### config.mk
export PLATFORM = ihp-sg13g2
export DESIGN_NAME = serial_compare
export DESIGN_NICKNAME = d
export VERILOG_FILES = /design/src/rtl/serial_compare_pkg.sv /design/src/rtl/serial_compare_cmp_digit.sv /design/src/rtl/serial_compare.sv
export SDC_FILE = /design/constraint.sdc
export NUM_CORES = 1
export LEC_CHECK = 0
export BUFFER_PORTS_ARGS = -buffer_cell sg13g2_buf_2
export CORE_MARGIN = 20
export CORE_UTILIZATION = 50
export DETAILED_ROUTE_END_ITERATION = 7
export PLACE_DENSITY_LB_ADDON = 0.1
export SLEW_MARGIN = 20
export SYNTH_ARGS = -nofsm -noshare
export SYNTH_HDL_FRONTEND = slang
export SYNTH_SLANG_ARGS = --single-unit
### constraint.sdc
create_clock -name clk -period 2.8 [get_ports clk]
set_clock_uncertainty 0.15 [all_clocks]
set_input_delay 0.42 -clock clk [delete_from_list [all_inputs] [get_ports clk]]
set_output_delay 0.42 -clock clk [all_outputs]
set_load 0.1 [all_outputs]
### src/rtl/serial_compare_pkg.sv
// -----------------------------------------------------------------------------
// serial_compare_pkg
//   Shared definitions for the digit-serial comparator: FSM state encodings,
//   default operand/digit widths for reuse by the ALU top level, and a helper
//   that sizes the digit counter.
// -----------------------------------------------------------------------------
package serial_compare_pkg;

    localparam int unsigned DEF_WIDTH = 32;
    localparam int unsigned DEF_DIGIT = 2;

    typedef enum logic [1:0] {
        ST_IDLE = 2'd0,
        ST_RUN  = 2'd1,
        ST_DONE = 2'd2
    } state_e;

    // Counter width for n digits: enough to hold n-1, never narrower than 1 bit.
    function automatic int unsigned cnt_width(input int unsigned n);
        return (n > 1) ? $clog2(n) : 1;
    endfunction

endpackage

### src/rtl/serial_compare_cmp_digit.sv
// -----------------------------------------------------------------------------
// cmp_digit
//   Combinational compare of one DIGIT-wide slice of each operand.
//   Ports:
//     a_d   in  DIGIT  digit of operand A
//     b_d   in  DIGIT  digit of operand B
//     d_eq  out 1      a_d == b_d
//     d_gt  out 1      a_d >  b_d (unsigned)
// -----------------------------------------------------------------------------
module cmp_digit
    import serial_compare_pkg::*;
#(
    parameter int unsigned DIGIT = DEF_DIGIT
) (
    input  logic [DIGIT-1:0] a_d,
    input  logic [DIGIT-1:0] b_d,
    output logic             d_eq,
    output logic             d_gt
);

    assign d_eq = (a_d == b_d);
    assign d_gt = (a_d >  b_d);

endmodule

### src/rtl/serial_compare.sv
// -----------------------------------------------------------------------------
// serial_compare
//   Digit-serial magnitude/equality comparator. Latches two WIDTH-bit operands
//   on an accepted start, compares DIGIT bits per clock from the MSB digit down,
//   exits at the first unequal digit and reports eq/lt/gt with a one-cycle done.
//   Ports:
//     clk    in   1      rising-edge clock
//     rst_n  in   1      asynchronous active-low reset
//     start  in   1      request, accepted only while ready
//     a, b   in   WIDTH  operands, sampled on the accepting edge
//     ready  out  1      IDLE or DONE
//     busy   out  1      RUN
//     done   out  1      one-cycle pulse when a result is produced
//     y_eq   out  1      a == b, held until the next accepted start
//     y_lt   out  1      a <  b, held
//     y_gt   out  1      a >  b, held
// -----------------------------------------------------------------------------
module serial_compare
    import serial_compare_pkg::*;
#(
    parameter int unsigned WIDTH  = DEF_WIDTH,
    parameter int unsigned DIGIT  = DEF_DIGIT,
    parameter bit          SIGNED = 1'b0
) (
    input  logic             clk,
    input  logic             rst_n,
    input  logic             start,
    input  logic [WIDTH-1:0] a,
    input  logic [WIDTH-1:0] b,
    output logic             ready,
    output logic             busy,
    output logic             done,
    output logic             y_eq,
    output logic             y_lt,
    output logic             y_gt
);

    localparam int unsigned NDIG = WIDTH / DIGIT;
    localparam int unsigned CW   = cnt_width(NDIG);
    localparam logic [CW-1:0]    CNT_LAST  = CW'(NDIG - 1);
    // Flipping the sign bit maps two's-complement order onto unsigned order.
    localparam logic [WIDTH-1:0] SIGN_FLIP = {SIGNED, {(WIDTH-1){1'b0}}};

    if ((WIDTH % DIGIT) != 0) begin : g_bad_width
        $error("serial_compare: WIDTH (%0d) must be a multiple of DIGIT (%0d)", WIDTH, DIGIT);
    end

    state_e           state_q, state_d;
    logic [WIDTH-1:0] opa_q, opa_d;
    logic [WIDTH-1:0] opb_q, opb_d;
    logic [CW-1:0]    cnt_q, cnt_d;
    logic             done_q, done_d;
    logic             eq_q, eq_d;
    logic             lt_q, lt_d;
    logic             gt_q, gt_d;
    logic             dig_eq, dig_gt;

    cmp_digit #(.DIGIT(DIGIT)) u_digit (
        .a_d  (opa_q[WIDTH-1 -: DIGIT]),
        .b_d  (opb_q[WIDTH-1 -: DIGIT]),
        .d_eq (dig_eq),
        .d_gt (dig_gt)
    );

    assign ready = (state_q == ST_IDLE) || (state_q == ST_DONE);
    assign busy  = (state_q == ST_RUN);
    assign done  = done_q;
    assign y_eq  = eq_q;
    assign y_lt  = lt_q;
    assign y_gt  = gt_q;

    always_comb begin
        // NOTE: every next-state signal gets a default here so no path leaves
        // one unassigned, which would otherwise infer a latch.
        state_d = state_q;
        opa_d   = opa_q;
        opb_d   = opb_q;
        cnt_d   = cnt_q;
        done_d  = 1'b0;
        eq_d    = eq_q;
        lt_d    = lt_q;
        gt_d    = gt_q;

        case (state_q)
            ST_RUN: begin
                if (!dig_eq) begin
                    // Early exit: the first unequal digit decides the order.
                    gt_d    = dig_gt;
                    lt_d    = !dig_gt;
                    done_d  = 1'b1;
                    state_d = ST_DONE;
                end else if (cnt_q == '0) begin
                    eq_d    = 1'b1;
                    done_d  = 1'b1;
                    state_d = ST_DONE;
                end else begin
                    opa_d = opa_q << DIGIT;
                    opb_d = opb_q << DIGIT;
                    cnt_d = cnt_q - CW'(1);
                end
            end
            default: begin
                // IDLE and DONE both accept; DONE falls back to IDLE otherwise.
                if (start && ready) begin
                    opa_d   = a ^ SIGN_FLIP;
                    opb_d   = b ^ SIGN_FLIP;
                    cnt_d   = CNT_LAST;
                    eq_d    = 1'b0;
                    lt_d    = 1'b0;
                    gt_d    = 1'b0;
                    state_d = ST_RUN;
                end else begin
                    state_d = ST_IDLE;
                end
            end
        endcase
    end

    // NOTE: sequential state uses non-blocking assignments so every register
    // samples the pre-edge values regardless of statement order.
    always_ff @(posedge clk or negedge rst_n) begin
        if (!rst_n) begin
            state_q <= ST_IDLE;
            opa_q   <= '0;
            opb_q   <= '0;
            cnt_q   <= '0;
            done_q  <= 1'b0;
            eq_q    <= 1'b0;
            lt_q    <= 1'b0;
            gt_q    <= 1'b0;
        end else begin
            state_q <= state_d;
            opa_q   <= opa_d;
            opb_q   <= opb_d;
            cnt_q   <= cnt_d;
            done_q  <= done_d;
            eq_q    <= eq_d;
            lt_q    <= lt_d;
            gt_q    <= gt_d;
        end
    end

endmodule

### ihp-sg13g2_excerpts/config.mk
# From ihp-sg13g2/config.mk (excerpt)
# The design's config.mk overrides what is set with ?=.
export DONT_USE_CELLS += \
sg13g2_lgcp_1 \
sg13g2_sighold \
sg13g2_slgcp_1 \
sg13g2_dfrbp_2
export CORE_MARGIN ?= 17.5
export PLACE_DENSITY ?= 0.65
export MIN_ROUTING_LAYER    ?= Metal2
export MAX_ROUTING_LAYER    ?= Metal5
### ihp-sg13g2_excerpts/tech.lef
# From ihp-sg13g2/lef/sg13g2_tech.lef (excerpt)
LAYER Metal1
  TYPE ROUTING ;
  DIRECTION HORIZONTAL ;
  PITCH 0.42 ;
  WIDTH 0.16 ;
END Metal1
LAYER Metal2
  TYPE ROUTING ;
  DIRECTION VERTICAL ;
  PITCH 0.48 ;
  WIDTH 0.20 ;
END Metal2
LAYER Metal3
  TYPE ROUTING ;
  DIRECTION HORIZONTAL ;
  PITCH 0.42 ;
  WIDTH 0.20 ;
END Metal3
LAYER Metal4
  TYPE ROUTING ;
  DIRECTION VERTICAL ;
  PITCH 0.48 ;
  WIDTH 0.20 ;
END Metal4
LAYER Metal5
  TYPE ROUTING ;
  DIRECTION HORIZONTAL ;
  PITCH 0.42 ;
  WIDTH 0.20 ;
END Metal5
# From ihp-sg13g2/lef/sg13g2_stdcell.lef (excerpt)
SITE CoreSite
  CLASS CORE ;
  SIZE 0.48 BY 3.78 ;
END CoreSite
### ihp-sg13g2_excerpts/setRC.tcl
# From ihp-sg13g2/setRC.tcl (excerpt)
# kohm/um and pF/um, for estimates until the routed wires are extracted.
set_layer_rc -layer Metal2 -resistance 2.53519E-03 -capacitance 1.69121E-04
set_layer_rc -layer Metal3 -resistance 1.54329E-03 -capacitance 1.82832E-04
set_layer_rc -layer Metal4 -resistance 6.31424E-04 -capacitance 1.66454E-04
set_layer_rc -layer Metal5 -resistance 6.84051E-04 -capacitance 8.57431E-05
set_wire_rc -signal -resistance 2.07259E-03 -capacitance 1.73072E-04
set_wire_rc -clock -resistance 2.48603E-03 -capacitance 1.44812E-04
### ihp-sg13g2_excerpts/cells.lib
/* An excerpt, not the whole library; the values are those that the flow read. It holds, for a
   selection of cell families, the type with the most total area after synthesis of the first run.
   It also covers part of the worst setup path after synthesis of the first run. Some of that path's
   arcs have their delay table, in full. Further tables are examples, with their first few index
   points only. Other cells, attributes and tables are omitted. */
/* ihp-sg13g2/lib/sg13g2_stdcell_typ_1p20V_25C.lib */
library (sg13g2_stdcell_typ_1p20V_25C) {
  delay_model : table_lookup;
  capacitive_load_unit (1,pf);
  leakage_power_unit : "1pW";
  time_unit : "1ns";
  voltage_unit : "1V";
  nom_temperature : 25;
  nom_voltage : 1.2;
  operating_conditions (sg13g2_stdcell_typ_1p20V_25C) {
    process : 1;
    temperature : 25;
    voltage : 1.2;
  }
  power_lut_template (POWER_7x7ds1) {
    variable_1 : input_transition_time;
    variable_2 : total_output_net_capacitance;
  }
  lu_table_template (TIMING_DELAY_7x7ds1) {
    variable_1 : input_net_transition;
    variable_2 : total_output_net_capacitance;
  }
  power_lut_template (passive_POWER_7x1ds1) {
    variable_1 : input_transition_time;
  }
  cell (sg13g2_a221oi_1) {
    area : 14.5152;
    cell_leakage_power : 157.856;
    pin (Y) {
      direction : "output";
      function : "!((A1*A2)+(B1*B2)+C1)";
      max_capacitance : 0.3;
      internal_power () {
        related_pin : "C1";
        rise_power (POWER_7x7ds1) {
          index_1 ("0.0186, 0.0966, 0.174");
          index_2 ("0.001, 0.0234, 0.039");
          values ( \
            "0.00379407, 0.00411218, 0.00411324", \
            "0.0036482, 0.00386888, 0.00390409", \
            "0.00378523, 0.00387392, 0.00384351" \
          );
        }
      }
    }
    pin (A1) {
      direction : "input";
      capacitance : 0.00296655;
    }
    pin (A2) {
      direction : "input";
      capacitance : 0.00300247;
    }
    pin (B1) {
      direction : "input";
      capacitance : 0.00292453;
    }
    pin (B2) {
      direction : "input";
      capacitance : 0.00302059;
    }
    pin (C1) {
      direction : "input";
      capacitance : 0.0028559;
    }
  }
  cell (sg13g2_buf_2) {
    area : 9.072;
    cell_leakage_power : 181.545;
    pin (X) {
      direction : "output";
      function : "A";
      max_capacitance : 0.6;
    }
    pin (A) {
      direction : "input";
      capacitance : 0.00261926;
    }
  }
  cell (sg13g2_dfrbpq_1) {
    area : 48.9888;
    cell_leakage_power : 510.516;
    pin (Q) {
      direction : "output";
      function : "IQ";
      max_capacitance : 0.3;
      timing () {
        related_pin : "CLK";
        timing_sense : non_unate;
        timing_type : rising_edge;
        cell_fall (TIMING_DELAY_7x7ds1) {
          index_1 ("0.0186, 0.0966, 0.174, 0.3294, 0.6408, 1.263, 2.5074");
          index_2 ("0.001, 0.0234, 0.039, 0.0648, 0.108, 0.18, 0.3");
          values ( \
            "0.154285, 0.209118, 0.243731, 0.300859, 0.396453, 0.555453, 0.820278", \
            "0.191894, 0.246853, 0.281603, 0.338701, 0.434144, 0.593605, 0.857955", \
            "0.217177, 0.272107, 0.306819, 0.363899, 0.459339, 0.618299, 0.883161", \
            "0.253708, 0.308658, 0.343414, 0.400468, 0.495945, 0.654813, 0.919667", \
            "0.304544, 0.359502, 0.394272, 0.451322, 0.546755, 0.705678, 0.97054", \
            "0.373717, 0.428682, 0.463415, 0.520528, 0.615938, 0.774976, 1.03977", \
            "0.460282, 0.51517, 0.549932, 0.607023, 0.702482, 0.861511, 1.12629" \
          );
        }
      }
    }
    pin (CLK) {
      direction : "input";
      capacitance : 0.00276968;
      internal_power () {
        rise_power (passive_POWER_7x1ds1) {
          index_1 ("0.0186, 0.0966");
          values ( \
            "0.0110468, 0.0106605" \
          );
        }
      }
    }
    pin (D) {
      direction : "input";
      capacitance : 0.00141962;
    }
    pin (RESET_B) {
      direction : "input";
      capacitance : 0.00508666;
    }
    ff (IQ,IQN) {
      clear : "RESET_B'";
      clocked_on : "CLK";
      next_state : "D";
    }
  }
  cell (sg13g2_inv_1) {
    area : 5.4432;
    cell_leakage_power : 63.0032;
    pin (Y) {
      direction : "output";
      function : "!(A)";
      max_capacitance : 0.3;
    }
    pin (A) {
      direction : "input";
      capacitance : 0.00286745;
    }
  }
  cell (sg13g2_nand3_1) {
    area : 9.072;
    pin (Y) {
      direction : "output";
      function : "!(A*B*C)";
      max_capacitance : 0.3;
      timing () {
        related_pin : "A";
        timing_sense : negative_unate;
        timing_type : combinational;
        cell_fall (TIMING_DELAY_7x7ds1) {
          index_1 ("0.0186, 0.0966, 0.174, 0.3294, 0.6408, 1.263, 2.5074");
          index_2 ("0.001, 0.0234, 0.039, 0.0648, 0.108, 0.18, 0.3");
          values ( \
            "0.0439296, 0.180243, 0.273306, 0.426913, 0.684112, 1.11264, 1.82685", \
            "0.0694206, 0.217081, 0.310674, 0.464647, 0.722055, 1.15111, 1.86538", \
            "0.0856332, 0.252329, 0.347774, 0.502035, 0.759518, 1.18809, 1.90242", \
            "0.108146, 0.311207, 0.416124, 0.575859, 0.834069, 1.2623, 1.97746", \
            "0.140848, 0.401689, 0.527262, 0.708536, 0.98259, 1.41476, 2.12781", \
            "0.187646, 0.531913, 0.692326, 0.915855, 1.23504, 1.70455, 2.43509", \
            "0.254861, 0.712685, 0.926169, 1.21319, 1.61689, 2.17871, 2.99382" \
          );
        }
      }
    }
    pin (A) {
      direction : "input";
      capacitance : 0.00287977;
    }
    pin (B) {
      direction : "input";
      capacitance : 0.00300949;
    }
    pin (C) {
      direction : "input";
      capacitance : 0.00297917;
    }
  }
  cell (sg13g2_nor2_1) {
    area : 7.2576;
    cell_leakage_power : 82.9235;
    pin (Y) {
      direction : "output";
      function : "!(A+B)";
      max_capacitance : 0.3;
    }
    pin (A) {
      direction : "input";
      capacitance : 0.00304068;
    }
    pin (B) {
      direction : "input";
      capacitance : 0.00291906;
    }
  }
  cell (sg13g2_o21ai_1) {
    area : 9.072;
    pin (Y) {
      direction : "output";
      function : "!((A1+A2)*B1)";
      max_capacitance : 0.3;
      timing () {
        related_pin : "A1";
        timing_sense : negative_unate;
        timing_type : combinational;
        cell_rise (TIMING_DELAY_7x7ds1) {
          index_1 ("0.0186, 0.0966, 0.174, 0.3294, 0.6408, 1.263, 2.5074");
          index_2 ("0.001, 0.0234, 0.039, 0.0648, 0.108, 0.18, 0.3");
          values ( \
            "0.0668415, 0.223627, 0.330984, 0.508018, 0.804765, 1.29807, 2.12143", \
            "0.0953483, 0.256032, 0.363672, 0.540956, 0.837477, 1.33134, 2.15476", \
            "0.113884, 0.283765, 0.391799, 0.569293, 0.86581, 1.36012, 2.18272", \
            "0.14018, 0.334521, 0.447091, 0.626565, 0.923634, 1.41808, 2.24234", \
            "0.177062, 0.419033, 0.545726, 0.737104, 1.04045, 1.5361, 2.35958", \
            "0.230108, 0.545586, 0.69841, 0.92049, 1.25197, 1.76604, 2.59242", \
            "0.311662, 0.729801, 0.929623, 1.20332, 1.59581, 2.17108, 3.04503" \
          );
        }
      }
    }
    pin (A1) {
      direction : "input";
      capacitance : 0.00337155;
    }
    pin (A2) {
      direction : "input";
      capacitance : 0.0033406;
    }
    pin (B1) {
      direction : "input";
      capacitance : 0.00320963;
    }
  }
}
Use of the excerpt's cells after synthesis of the first run
{ "synth_cells_by_type": {"columns": ["lib_cell", "count", "total_area_um2"], "rows": [
  ["dfrbpq_1", 74, 3625.2],
  ["a221oi_1", 60, 870.9],
  ["nor2_1", 69, 500.8],
  ["inv_1", 68, 370.1],
  ["buf_2", 15, 136.1],
  ["o21ai_1", 8, 72.6],
  ["nand3_1", 1, 9.1],
  ["types not in the excerpt (13)", 42, 424.6],
  ["all cells", 337, 6009.3]
]} }

Slew, load and delay along the worst setup path after synthesis of the first run
OpenSTA, ideal clock, no wires.
{ "synth_path_start": {"path_kind": "flip-flop to flip-flop", "launch_clk_at_ns": 0.0000} }
{ "synth_arcs": {"columns": ["lib_cell", "arc", "edges", "input_transition_ns", "output_load_pF", "arc_delay_ns"], "rows": [
  ["dfrbpq_1", "CLK->Q", "rise->fall", 0.0000, 0.0022, 0.1482],
  ["nand2b_2", "A_N->Y", "fall->fall", 0.0178, 0.0178, 0.1221],
  ["inv_1", "A->Y", "fall->rise", 0.0718, 0.1142, 0.3666],
  ["nand3_1", "A->Y", "rise->fall", 0.4657, 0.0120, 0.2348],
  ["o21ai_1", "A1->Y", "fall->rise", 0.1914, 0.0023, 0.1266],
  ["nand2b_1", "A_N->Y", "rise->rise", 0.0771, 0.0014, 0.0783]
]} }
{ "synth_path_end": {"arrival_time_ns": 1.0766, "required_ns": 2.5324, "setup_slack_ns": 1.4559} }

==> results of run 1 <==
-- final cells by class --
class,count,area (sq um),area share
Inverter,68,370,0.0513
Clock buffer,17,392,0.0543
Clock inverter,6,32.7,0.00453
Multi-Input combinational cell,173,1830,0.253
Sequential cell,74,3630,0.503
Timing Repair Buffer,115,967,0.134
-- through the flow --
| stage | utilization | hold WS [ns] | worst slack, ns |
|---|---|---|---|
| global route | 0.623 | 0.0906 | 0.726 |
| floorplan | - | 0.122 | 1.46 |
| CTS | 0.623 | 0.0985 | 0.915 |
| global placement | 0.586 | 0.131 | 0.984 |
| detailed placement | 0.586 | 0.127 | 0.900 |
| finish | 0.623 | 0.113 | 0.945 |
-- Yosys cell counts --
library cell	n	area [sq um]
a21o_1	2	25.4
nor2b_1	2	18.1
nand2_1	13	94.3
a221oi_1	60	871
dfrbpq_1	74	3630
xnor2_1	2	29.0
mux2_1	2	36.3
nand2b_1	3	27.2
nand3_1	1	9.07
nor4_1	1	10.9
inv_1	68	370
xor2_1	2	29.0
a21oi_1	4	36.3
buf_1	7	50.8
nor3_1	1	9.07
o21ai_1	8	72.6
buf_2	15	136
nand2b_2	1	14.5
nor2_1	69	501
nor4_2	2	43.5
-- cell families (layout without fill, tap and decap cells) --
group                     count (synthesis)  in the layout  share of synthesized area
AOI/OAI and AO/OA                        74             74                      0.167
xor gates and xnor gates                  4              4                    0.00966
buffers and inverters                    90            206                     0.0927
DFF                                      74             74                      0.603
muxes                                     2              2                    0.00604
and+or+nand+nor                          93             93                      0.121
-- power by group through the flow --
stage          sequential, W  combinational, W  clock, W
2_1_floorplan        0.00221          0.000692         0
3_3_place_gp         0.00217          0.000967         0
3_5_place_dp         0.00218          0.000996         0
4_1_cts              0.00217           0.00100  0.000725
5_1_grt              0.00219           0.00112  0.000761
6_report             0.00217          0.000994  0.000713
-- path summary, 6_finish.rpt --
kind	end	slack, ns	depth (start not counted)
setup / recovery	opb_q[19]	0.95	7
hold / removal	opa_q[0]	0.11	3
setup reg to reg	opb_q[19]	0.95	7
hold reg to reg	y_eq	0.14	2
max in group asynchronous	opa_q[13]	1.67	4
min in group asynchronous	opb_q[13]	0.18	1
-- state kept, by name (all words and copies together) (netlist names) --
signal and count:
y_eq 1, y_lt 1, done 1, opb_q 32, cnt_q 4, state_q 2
opa_q 32, y_gt 1
-- worst max-delay path: cells and delay by family (launching register included) --
kind,cells,cell delay (ns)
AND/OR/NAND/NOR,2,0.56
flip-flops,1,0.22
AO/OA/AOI/OAI,1,0.14
buffers and inverters,3,0.51
XOR/XNOR,1,0.14
-- routing by layer --
metal,vias up,track usage,share of wire
Metal1,1443,-,-
Metal2,1210,0.175,0.53
Metal3,33,0.115,0.45
Metal4,4,0,0.013
Metal5,-,0,0.0042
==> reports/metrics.csv, run 1 <==
stage,metric,value,unit
status,status,finished with violations,
status,violations,max-fanout violations,
power,switching_share,0.262,
min_path,hp-start,a[0],
yosys,yosysUniqueCellTypes,20,
power,p_comb_frac,0.257,
die,initial_core_util,0.519,
grt,grt_usage,0.0708,
die,num_rows,28,
clock_tree,cts_setup_buffers,0,
worst_setup_path,worstPathArrival,1.89,ns
worst_setup_path,crit_path_frequent_cell,buf_1,
power,seqPwrFrac,0.559,
drt,routed_wl,11.0,mm
sta,max_slew_margin,0.869,
power,powerDensity,537,nW/um^2
grt,antenna_found_initial,0,
grt,grt_pass1_vias,2915,
layout,final_area,7210,sq um
drt,dr.pass1.iters,4,
power,p_leak,313,nW
drt,drtAntennaViolNets,0,
sta,drv_fanout,1,
power,intPower,0.00286,W
grt,grt-ovfl-total,0,
drt,avgViaCountPerCell,5.94,
drt,vias,2690,
clock_tree,cts-buffers-inserted,17,
die,core_region_area,11600,sq um
clock_tree,cts_root_buf,buf_4,
yosys,seq_area_frac_synth,0.603,
power,switchingPower,0.00102,W
sta,min_period,1.85,ns
sta,rsz0062_at_grt,no,
yosys,syn-num-nets,404,
clock_tree,clk_path_buf_depth,2,
clock_tree,tritoncts,built,
clock_tree,cts_resized,0,
die,num_io_pins,73,
sta,hold_viol_final,0,
placed_design,dp.cells,430,
yosys,synth_warnings,1,
power,pwr-share-clk,0.184,
drt,wl_metal3,4.96,mm
sta,finalSetupViolations,0,
layout,fin_cells,453,
drt,drt_iter0_drc,158,
layout,syn2layout_area_growth,20.0,%
layout,n_antenna_cell,0,
yosys,syn_area,6010,sq um
clock_tree,clk_pin_slew_worst_paths,0.03,ns
placed_design,gp_congestion,0.514,
power,p_total,0.00387,W
placed_design,hpwlAfterDp,8.71,mm
layout,final_nets,516,
die,tap_cells,0,
yosys,syn-instance-count,337,
worst_setup_path,rr_startpoint,opb_q[30],
worst_setup_path,max_stage_delay,0.31,ns
layout,drive_gt1_frac,0.205,
placed_design,portBuffers,72,
clock_tree,holdBufCountCts,0,
yosys,ys_ff_latch,74,
worst_setup_path,critPathSlowestCell,nor4_2,
clock_tree,cts.sinks,74,
worst_setup_path,crit_start,opb_q[30],
sta,worst_slew_pin_slew,0.327,ns
drt,drc_errors,0,
grt,grt_max_degree,17,
die,die_w,150,um
sta,max_freq,539,MHz
drt,wl_metal4,145,um
worst_setup_path,path_class,flip-flop to flip-flop,
worst_setup_path,endpoint_kind,flip-flop,
grt,grt_pass1_wl,17.7,mm
worst_setup_path,crit_fanout,8,
drt,wirelength_metal2,5.89,mm
worst_setup_path,crit_chain,xor2_1 -> nor4_2 -> nor2_1 -> buf_1 -> buf_1 -> buf_1 -> a221oi_1,
worst_setup_path,critPathLaunchType,flip-flop,
placed_design,place_area,6790,sq um
power,max-vdd-ir-drop,6.09,mV
min_path,hold_path_class,input port to flip-flop,
drt,wl_per_cell,24.4,um
worst_setup_path,required,2.84,ns
clock_tree,cts_max_level,4,
yosys,avgSynthCellArea,17.8,sq um
clock_tree,worstSkewPairLatency,0.33,ns
die,die_h,150,um
sta,fin_crit_sh,0.662,
sta,slew_violations,0,
layout,n_fill_cell,611,
die,die_area,22400,sq um
layout,layout_common_cells,"inv_1, dfrbpq_1, buf_2",
sta,finalSetupTns,0,ns
flow_run,max_cap_violations,0,
Power figures use the tool's default switching activity.
==> run 2: changes to the inputs <==
--- a/config.mk
+++ b/config.mk
@@ -5,6 +5,7 @@
 export SDC_FILE = /design/constraint.sdc
 export NUM_CORES = 1
 export LEC_CHECK = 0
+export ABC_AREA = 1
 export BUFFER_PORTS_ARGS = -buffer_cell sg13g2_buf_2
 export CORE_MARGIN = 20
 export CORE_UTILIZATION = 50
==> constraint.sdc (replaced) <==
create_clock -name clk -period 1.7 [get_ports clk]
set_clock_uncertainty 0.15 [all_clocks]
set_input_delay 0.255 -clock clk [delete_from_list [all_inputs] [get_ports clk]]
set_output_delay 0.255 -clock clk [all_outputs]
set_load 0.1 [all_outputs]
==> reports/metrics.csv, run 2 <==
stage,metric,value,unit,change
status,violations,max-fanout violations,,
worst_setup_path,critPathLaunchType,flip-flop,,
die,die_w,160,um,+6.9%
power,powerDensity,880,nW/um^2,+64%
yosys,synth_area_leaders,"dfrbpq_1, nor3_1, nand2b_1",,
clock_tree,cts_root_buf,buf_4,,
clock_tree,cts-buffers-inserted,17,,unchanged
placed_design,gp_congestion,0.495,,-3.7%
die,tap_cells,0,,unchanged
yosys,avgSynthCellArea,14.9,sq um,-16%
worst_setup_path,path_class,flip-flop to output port,,
layout,final_nets,678,,+31%
grt,grt_max_degree,17,,unchanged
clock_tree,worstSkewPairLatency,0.33,ns,about the same
yosys,yosysTopAreaCellShare,0.504,,-0.0990
worst_setup_path,crit_fanout,7,,-1
yosys,synth_warnings,1,,unchanged
power,max-vdd-ir-drop,11.3,mV,+85%
die,initial_core_util,0.513,,-0.00552
worst_setup_path,critPathSlowestCell,buf_2,,
drt,dr.pass1.iters,4,,unchanged
worst_setup_path,timing.rr.end,opa_q[20],,
worst_setup_path,max_stage_delay,0.26,ns,-0.05 ns
worst_setup_path,path_buf_inv,3,,unchanged
sta,fin_crit_sh,0.910,,
layout,fin_cells,615,,+36%
drt,wl_per_cell,22.1,um,-9.4%
yosys,seq_area_frac_synth,0.504,,-0.0990
drt,drtAntennaViolNets,0,,unchanged
status,status,finished with violations,,
sta,min_period,1.55,ns,
placed_design,hpwlAfterDp,10.4,mm,+19%
sta,max_freq,646,MHz,
sta,rsz0062_at_grt,no,,
die,core_region_area,14000,sq um,+21%
sta,slew_violations,0,,unchanged
drt,wl_metal4,269,um,+86%
worst_setup_path,rr_startpoint,state_q[0],,
placed_design,pre_cts_slack,0.277,ns,-0.623 ns
min_path,min_delay_path_depth,4,,+1
grt,grt_pass1_wl,22.0,mm,+25%
drt,maxUsedRoutingLayer,Metal4,,
die,num_io_pins,73,,unchanged
worst_setup_path,path_delay_family,buffers and inverters,,
die,num_rows,31,,+11%
die,die_h,160,um,+6.9%
min_path,worstHoldEndpoint,opa_q[26],,
worst_setup_path,worstPathArrival,1.14,ns,-0.75 ns
clock_tree,cts_max_level,4,,unchanged
yosys,yosys.area.top_type,dfrbpq_1,,
layout,final_util,0.609,,-0.0134
sta,fin_ws,0.153,ns,-0.792 ns
yosys,syn_area,7190,sq um,+20%
yosys,yosysUniqueCellTypes,19,,-5.0%
drt,drt_iter0_drc,160,,+1.3%
sta,worst_slew_pin_slew,0.242,ns,-0.0850 ns
grt,grt-ovfl-total,0,,unchanged
yosys,synth_most_common_cell,dfrbpq_1,,
layout,n_antenna_cell,0,,unchanged
yosys,synthTopCellsByCount,"dfrbpq_1, nor2_1, nor3_1, nand2b_1, o21ai_1",,
placed_design,dp.cells,586,,+36%
grt,grt_usage,0.0747,,+0.00391
yosys,synth_ff_type,dfrbpq_1,,
layout,layout_common_cells,"buf_2, dfrbpq_1, nor2_1",,
worst_setup_path,r2r_cells,9,,+2
layout,layout_commonest_cell,buf_2,,
clock_tree,cts.sinks,74,,unchanged
sta,hold_viol_final,0,,unchanged
layout,largest_registers,"opa_q: 32 flops, opb_q: 32 flops, cnt_q: 4 flops",,
worst_setup_path,reg2reg_slack,0.27,ns,-0.68 ns
yosys,syn-num-nets,548,,+36%
sta,finalSetupTns,0,ns,unchanged
power,p_leak,387,nW,+24%
drt,wirelength_metal2,7.19,mm,+22%
grt,antenna_found_initial,0,,unchanged
placed_design,portBuffers,72,,unchanged
worst_setup_path,crit_chain,inv_2 -> nor2_2 -> buf_1 -> buf_2,,
yosys,ys_ff_latch,74,,unchanged
drt,avgViaCountPerCell,5.49,,-7.6%
layout,syn2layout_area_growth,18.7,%,
min_path,hold_path_class,input port to flip-flop,,
sta,hold_slack,0.0570,ns,-0.0558 ns
flow_run,max_cap_violations,0,,unchanged
sta,finalSetupViolations,0,,unchanged
clock_tree,tritoncts,built,,
drt,wl_metal3,6.12,mm,+23%
drt,vias,3374,,+25%
clock_tree,clk_path_buf_depth,2,,unchanged
yosys,syn-instance-count,481,,+43%
die,die_area,25600,sq um,+14%
grt,grt_pass1_vias,3612,,+24%
worst_setup_path,required,1.29,ns,-1.55 ns
clock_tree,clk_pin_slew_worst_paths,0.03,ns,about the same
drt,drc_errors,0,,unchanged
drt,routed_wl,13.6,mm,+23%
layout,drive_gt1_frac,0.185,,-0.0199
worst_setup_path,endpoint_kind,output port,,
sta,drv_fanout,1,,unchanged
sta,max_slew_margin,0.903,,+0.0339
min_path,hp-start,a[26],,
[run 2: layout make-up]
cell class                      count  area [sq um]
Clock buffer                       17           392
Clock inverter                      6          32.7
Fill cell                         784          5470
Inverter                           13          72.6
Multi-Input combinational cell    358          3120
Sequential cell                    74          3630
Timing Repair Buffer              147          1290
[run 2: worst max path at each step]
stage,startpoint,end,slack (ns),cells after the start
6_report,state_q[0],busy,0.15,4
3_5_place_dp,state_q[0],opa_q[20],0.28,9
4_1_cts,state_q[0],busy,0.14,4
3_3_place_gp,state_q[0],opa_q[22],0.30,9
2_1_floorplan,state_q[0],opb_q[4],0.17,8
5_1_grt,state_q[0],busy,0.05,4
[run 2: layer usage]
layer	up-vias	track usage
Metal1	1880	-
Metal4	0	0.00124
Metal3	44	0.119
Metal2	1450	0.187
Metal5	-	0
[run 2: metrics by stage]
step	power, W	instance area [sq um]
global route	0.00798	8530
detailed placement	0.00634	8010
global placement	0.00627	8010
finish	0.00751	8530
floorplan	0.00576	7190
CTS	0.00755	8530
[run 2: cell families after synthesis]
| kind of cell | Yosys count | share of synthesized area |
|---|---|---|
| AND/OR/NAND/NOR | 295 | 0.355 |
| buffers and inverters | 49 | 0.0611 |
| flip-flops | 74 | 0.504 |
| AO/OA/AOI/OAI | 63 | 0.0795 |
[run 2: power by group]
group	internal [W]	switching (W)	total, W
combinational	0.00126	0.00143	0.00269
sequential	0.00339	0.000239	0.00363
clock	0.000719	0.000471	0.00119
[run 2: what timing repair did]
item / in CTS / in global routing
hold buffers: 6 / 0
endpoints found under the hold margin: 7 / 0
resized for setup: 0 / 0
setup buffers: 0 / 0
[run 2: worst reg2reg max path, delay by kind of cell (launching register included)]
| family | cells | stage delay [ns] |
|---|---|---|
| DFF | 1 | 0.18 |
| and+or+nand+nor | 4 | 0.39 |
| AOI/OAI and AO/OA | 1 | 0.05 |
| buffers and inverters | 4 | 0.54 |
==> run 3: changes to the inputs <==
--- a/config.mk
+++ b/config.mk
@@ -5,10 +5,11 @@
 export SDC_FILE = /design/constraint.sdc
 export NUM_CORES = 1
 export LEC_CHECK = 0
-export ABC_AREA = 1
 export BUFFER_PORTS_ARGS = -buffer_cell sg13g2_buf_2
+export CELL_PAD_IN_SITES_DETAIL_PLACEMENT = 1
+export CELL_PAD_IN_SITES_GLOBAL_PLACEMENT = 1
 export CORE_MARGIN = 20
-export CORE_UTILIZATION = 50
+export CORE_UTILIZATION = 39
 export DETAILED_ROUTE_END_ITERATION = 7
 export PLACE_DENSITY_LB_ADDON = 0.1
 export SLEW_MARGIN = 20
==> reports/metrics.csv, run 3 (synthesis results as in run 1) <==
stage,metric,value,unit,change
clock_tree,holdBufCountCts,63,,+57
worst_setup_path,path_class,flip-flop to flip-flop,,
worst_setup_path,crit_start,opb_q[30],,
layout,largest_registers,"opa_q: 32 flops, opb_q: 32 flops, cnt_q: 4 flops",,
layout,syn2layout_area_growth,38.2,%,
worst_setup_path,rr_startpoint,opb_q[30],,
grt,grt_max_degree,17,,unchanged
power,intPower,0.00480,W,-11%
sta,hold_slack,0.134,ns,+0.0771 ns
drt,routed_wl,13.0,mm,-4.4%
drt,vias,2862,,-15%
clock_tree,worstSkewPairLatency,0.33,ns,about the same
placed_design,gp_congestion,0.506,,+2.2%
power,max-vdd-ir-drop,10.6,mV,-6.3%
grt,grt_pass1_vias,3196,,-12%
power,pwr-share-clk,0.181,,+0.023
min_path,hold_path_class,flip-flop to flip-flop,,
clock_tree,cts-buffers-inserted,17,,unchanged
power,seqPwrFrac,0.548,,+0.064
sta,finalSetupViolations,0,,unchanged
die,die_h,164,um,+2.6%
sta,slew_violations,0,,unchanged
power,p_leak,431,nW,+11%
power,p_comb_frac,0.271,,-0.087
layout,layout_commonest_cell,buf_2,,
sta,hold_viol_final,0,,unchanged
die,die_w,164,um,+2.6%
clock_tree,clk_pin_slew_worst_paths,0.03,ns,about the same
die,num_rows,32,,+3.2%
clock_tree,cts_resized,0,,unchanged
sta,max_freq,647,MHz,about the same
drt,drt_iter0_drc,108,,-33%
sta,finalSetupTns,0,ns,unchanged
drt,drc_errors,0,,unchanged
sta,fin_crit_sh,0.910,,about the same
status,status,finished with violations,,
clock_tree,cts.sinks,74,,unchanged
layout,layout_common_cells,"buf_2, inv_1, dfrbpq_1",,
worst_setup_path,critPathLaunchType,flip-flop,,
worst_setup_path,crit_fanout,8,,+1
die,num_io_pins,73,,unchanged
drt,avgViaCountPerCell,5.50,,+0.32%
grt,grt-ovfl-total,0,,unchanged
layout,drive_gt1_frac,0.187,,+0.00117
sta,drv_fanout,1,,unchanged
clock_tree,cts_max_level,4,,unchanged
drt,drtAntennaViolNets,0,,unchanged
die,die_area,26900,sq um,+5.4%
min_path,hp-start,y_eq,,
sta,min_period,1.55,ns,-0.000455 ns
grt,grt_pass1_wl,20.6,mm,-6.6%
die,initial_core_util,0.401,,-0.112
status,violations,max-fanout violations,,
die,core_region_area,15000,sq um,+7.0%
clock_tree,cts_root_buf,buf_4,,
drt,dr.pass1.iters,4,,unchanged
grt,antenna_found_initial,0,,unchanged
sta,max_slew_margin,0.872,,-0.0315
clock_tree,cts_setup_buffers,0,,unchanged
worst_setup_path,worstPathArrival,1.58,ns,+0.44 ns
power,powerDensity,783,nW/um^2,-11%
power,switchingPower,0.00171,W,-20%
die,tap_cells,0,,unchanged
layout,n_antenna_cell,0,,unchanged
clock_tree,tritoncts,built,,
worst_setup_path,endpoint_kind,flip-flop,,
grt,grt_usage,0.0682,,-0.00655
sta,worst_slew_pin_slew,0.321,ns,+0.0789 ns
power,switching_share,0.262,,-0.0226
placed_design,portBuffers,72,,unchanged
clock_tree,clk_path_buf_depth,2,,unchanged
placed_design,hpwlAfterDp,9.54,mm,-7.9%
worst_setup_path,required,1.73,ns,+0.44 ns
sta,rsz0062_at_grt,no,,
drt,wl_per_cell,25.0,um,+13%
flow_run,max_cap_violations,0,,unchanged
layout,final_nets,583,,-14%
## run 3: layer usage
metal   GRT usage  vias to the layer above  wire length [um]
Metal2      0.181                     1266              7600
Metal3      0.101                       20              5290
Metal5          0                        -                 0
Metal4          0                        0                92
Metal1          -                     1576                 -
## run 3: final timing paths
path	cells past startpoint	slack [ns]	end
worst max-delay path	6	0.15	opb_q[15]
worst min-delay path	2	0.13	y_eq
worst max register to register	6	0.15	opb_q[15]
worst min register to register	2	0.13	y_eq
max in group asynchronous	4	0.58	state_q[1]
min in group asynchronous	2	0.36	opb_q[22]
## run 3: critical path, stage by stage (launching register included)
cell and delay (ns):
dfrbpq_1 0.21, xor2_1 0.14, nor4_2 0.31, nor2_1 0.10, buf_1 0.16, buf_1 0.18
a221oi_1 0.16
## run 3: area by class of cell
cell class                      instances  area [sq um]
Clock buffer                           17           392
Clock inverter                          6          32.7
Fill cell                             969          6680
Inverter                               68           370
Multi-Input combinational cell        173          1830
Sequential cell                        74          3630
Timing Repair Buffer                  182          2060
## run 3: metrics by stage
stage          instance area [sq um]  total power, W  worst slack (ns)  cells  utilization
2_1_floorplan                   6010         0.00477             0.356    337            -
3_3_place_gp                    6820         0.00523             0.256    432        0.455
3_5_place_dp                    6820         0.00528             0.187    432        0.455
4_1_cts                         8270         0.00657             0.172    518        0.552
5_1_grt                         8300         0.00688            0.0296    520        0.554
6_report                        8300         0.00650             0.153    520        0.554
## run 3: power groups by stage
| stage | Sequential [W] | Clock (W) | Combinational, W |
|---|---|---|---|
| CTS | 0.00357 | 0.00121 | 0.00178 |
| detailed placement | 0.00359 | 0 | 0.00169 |
| floorplan | 0.00363 | 0 | 0.00114 |
| finish | 0.00356 | 0.00118 | 0.00176 |
| global route | 0.00361 | 0.00128 | 0.00199 |
| global placement | 0.00357 | 0 | 0.00165 |
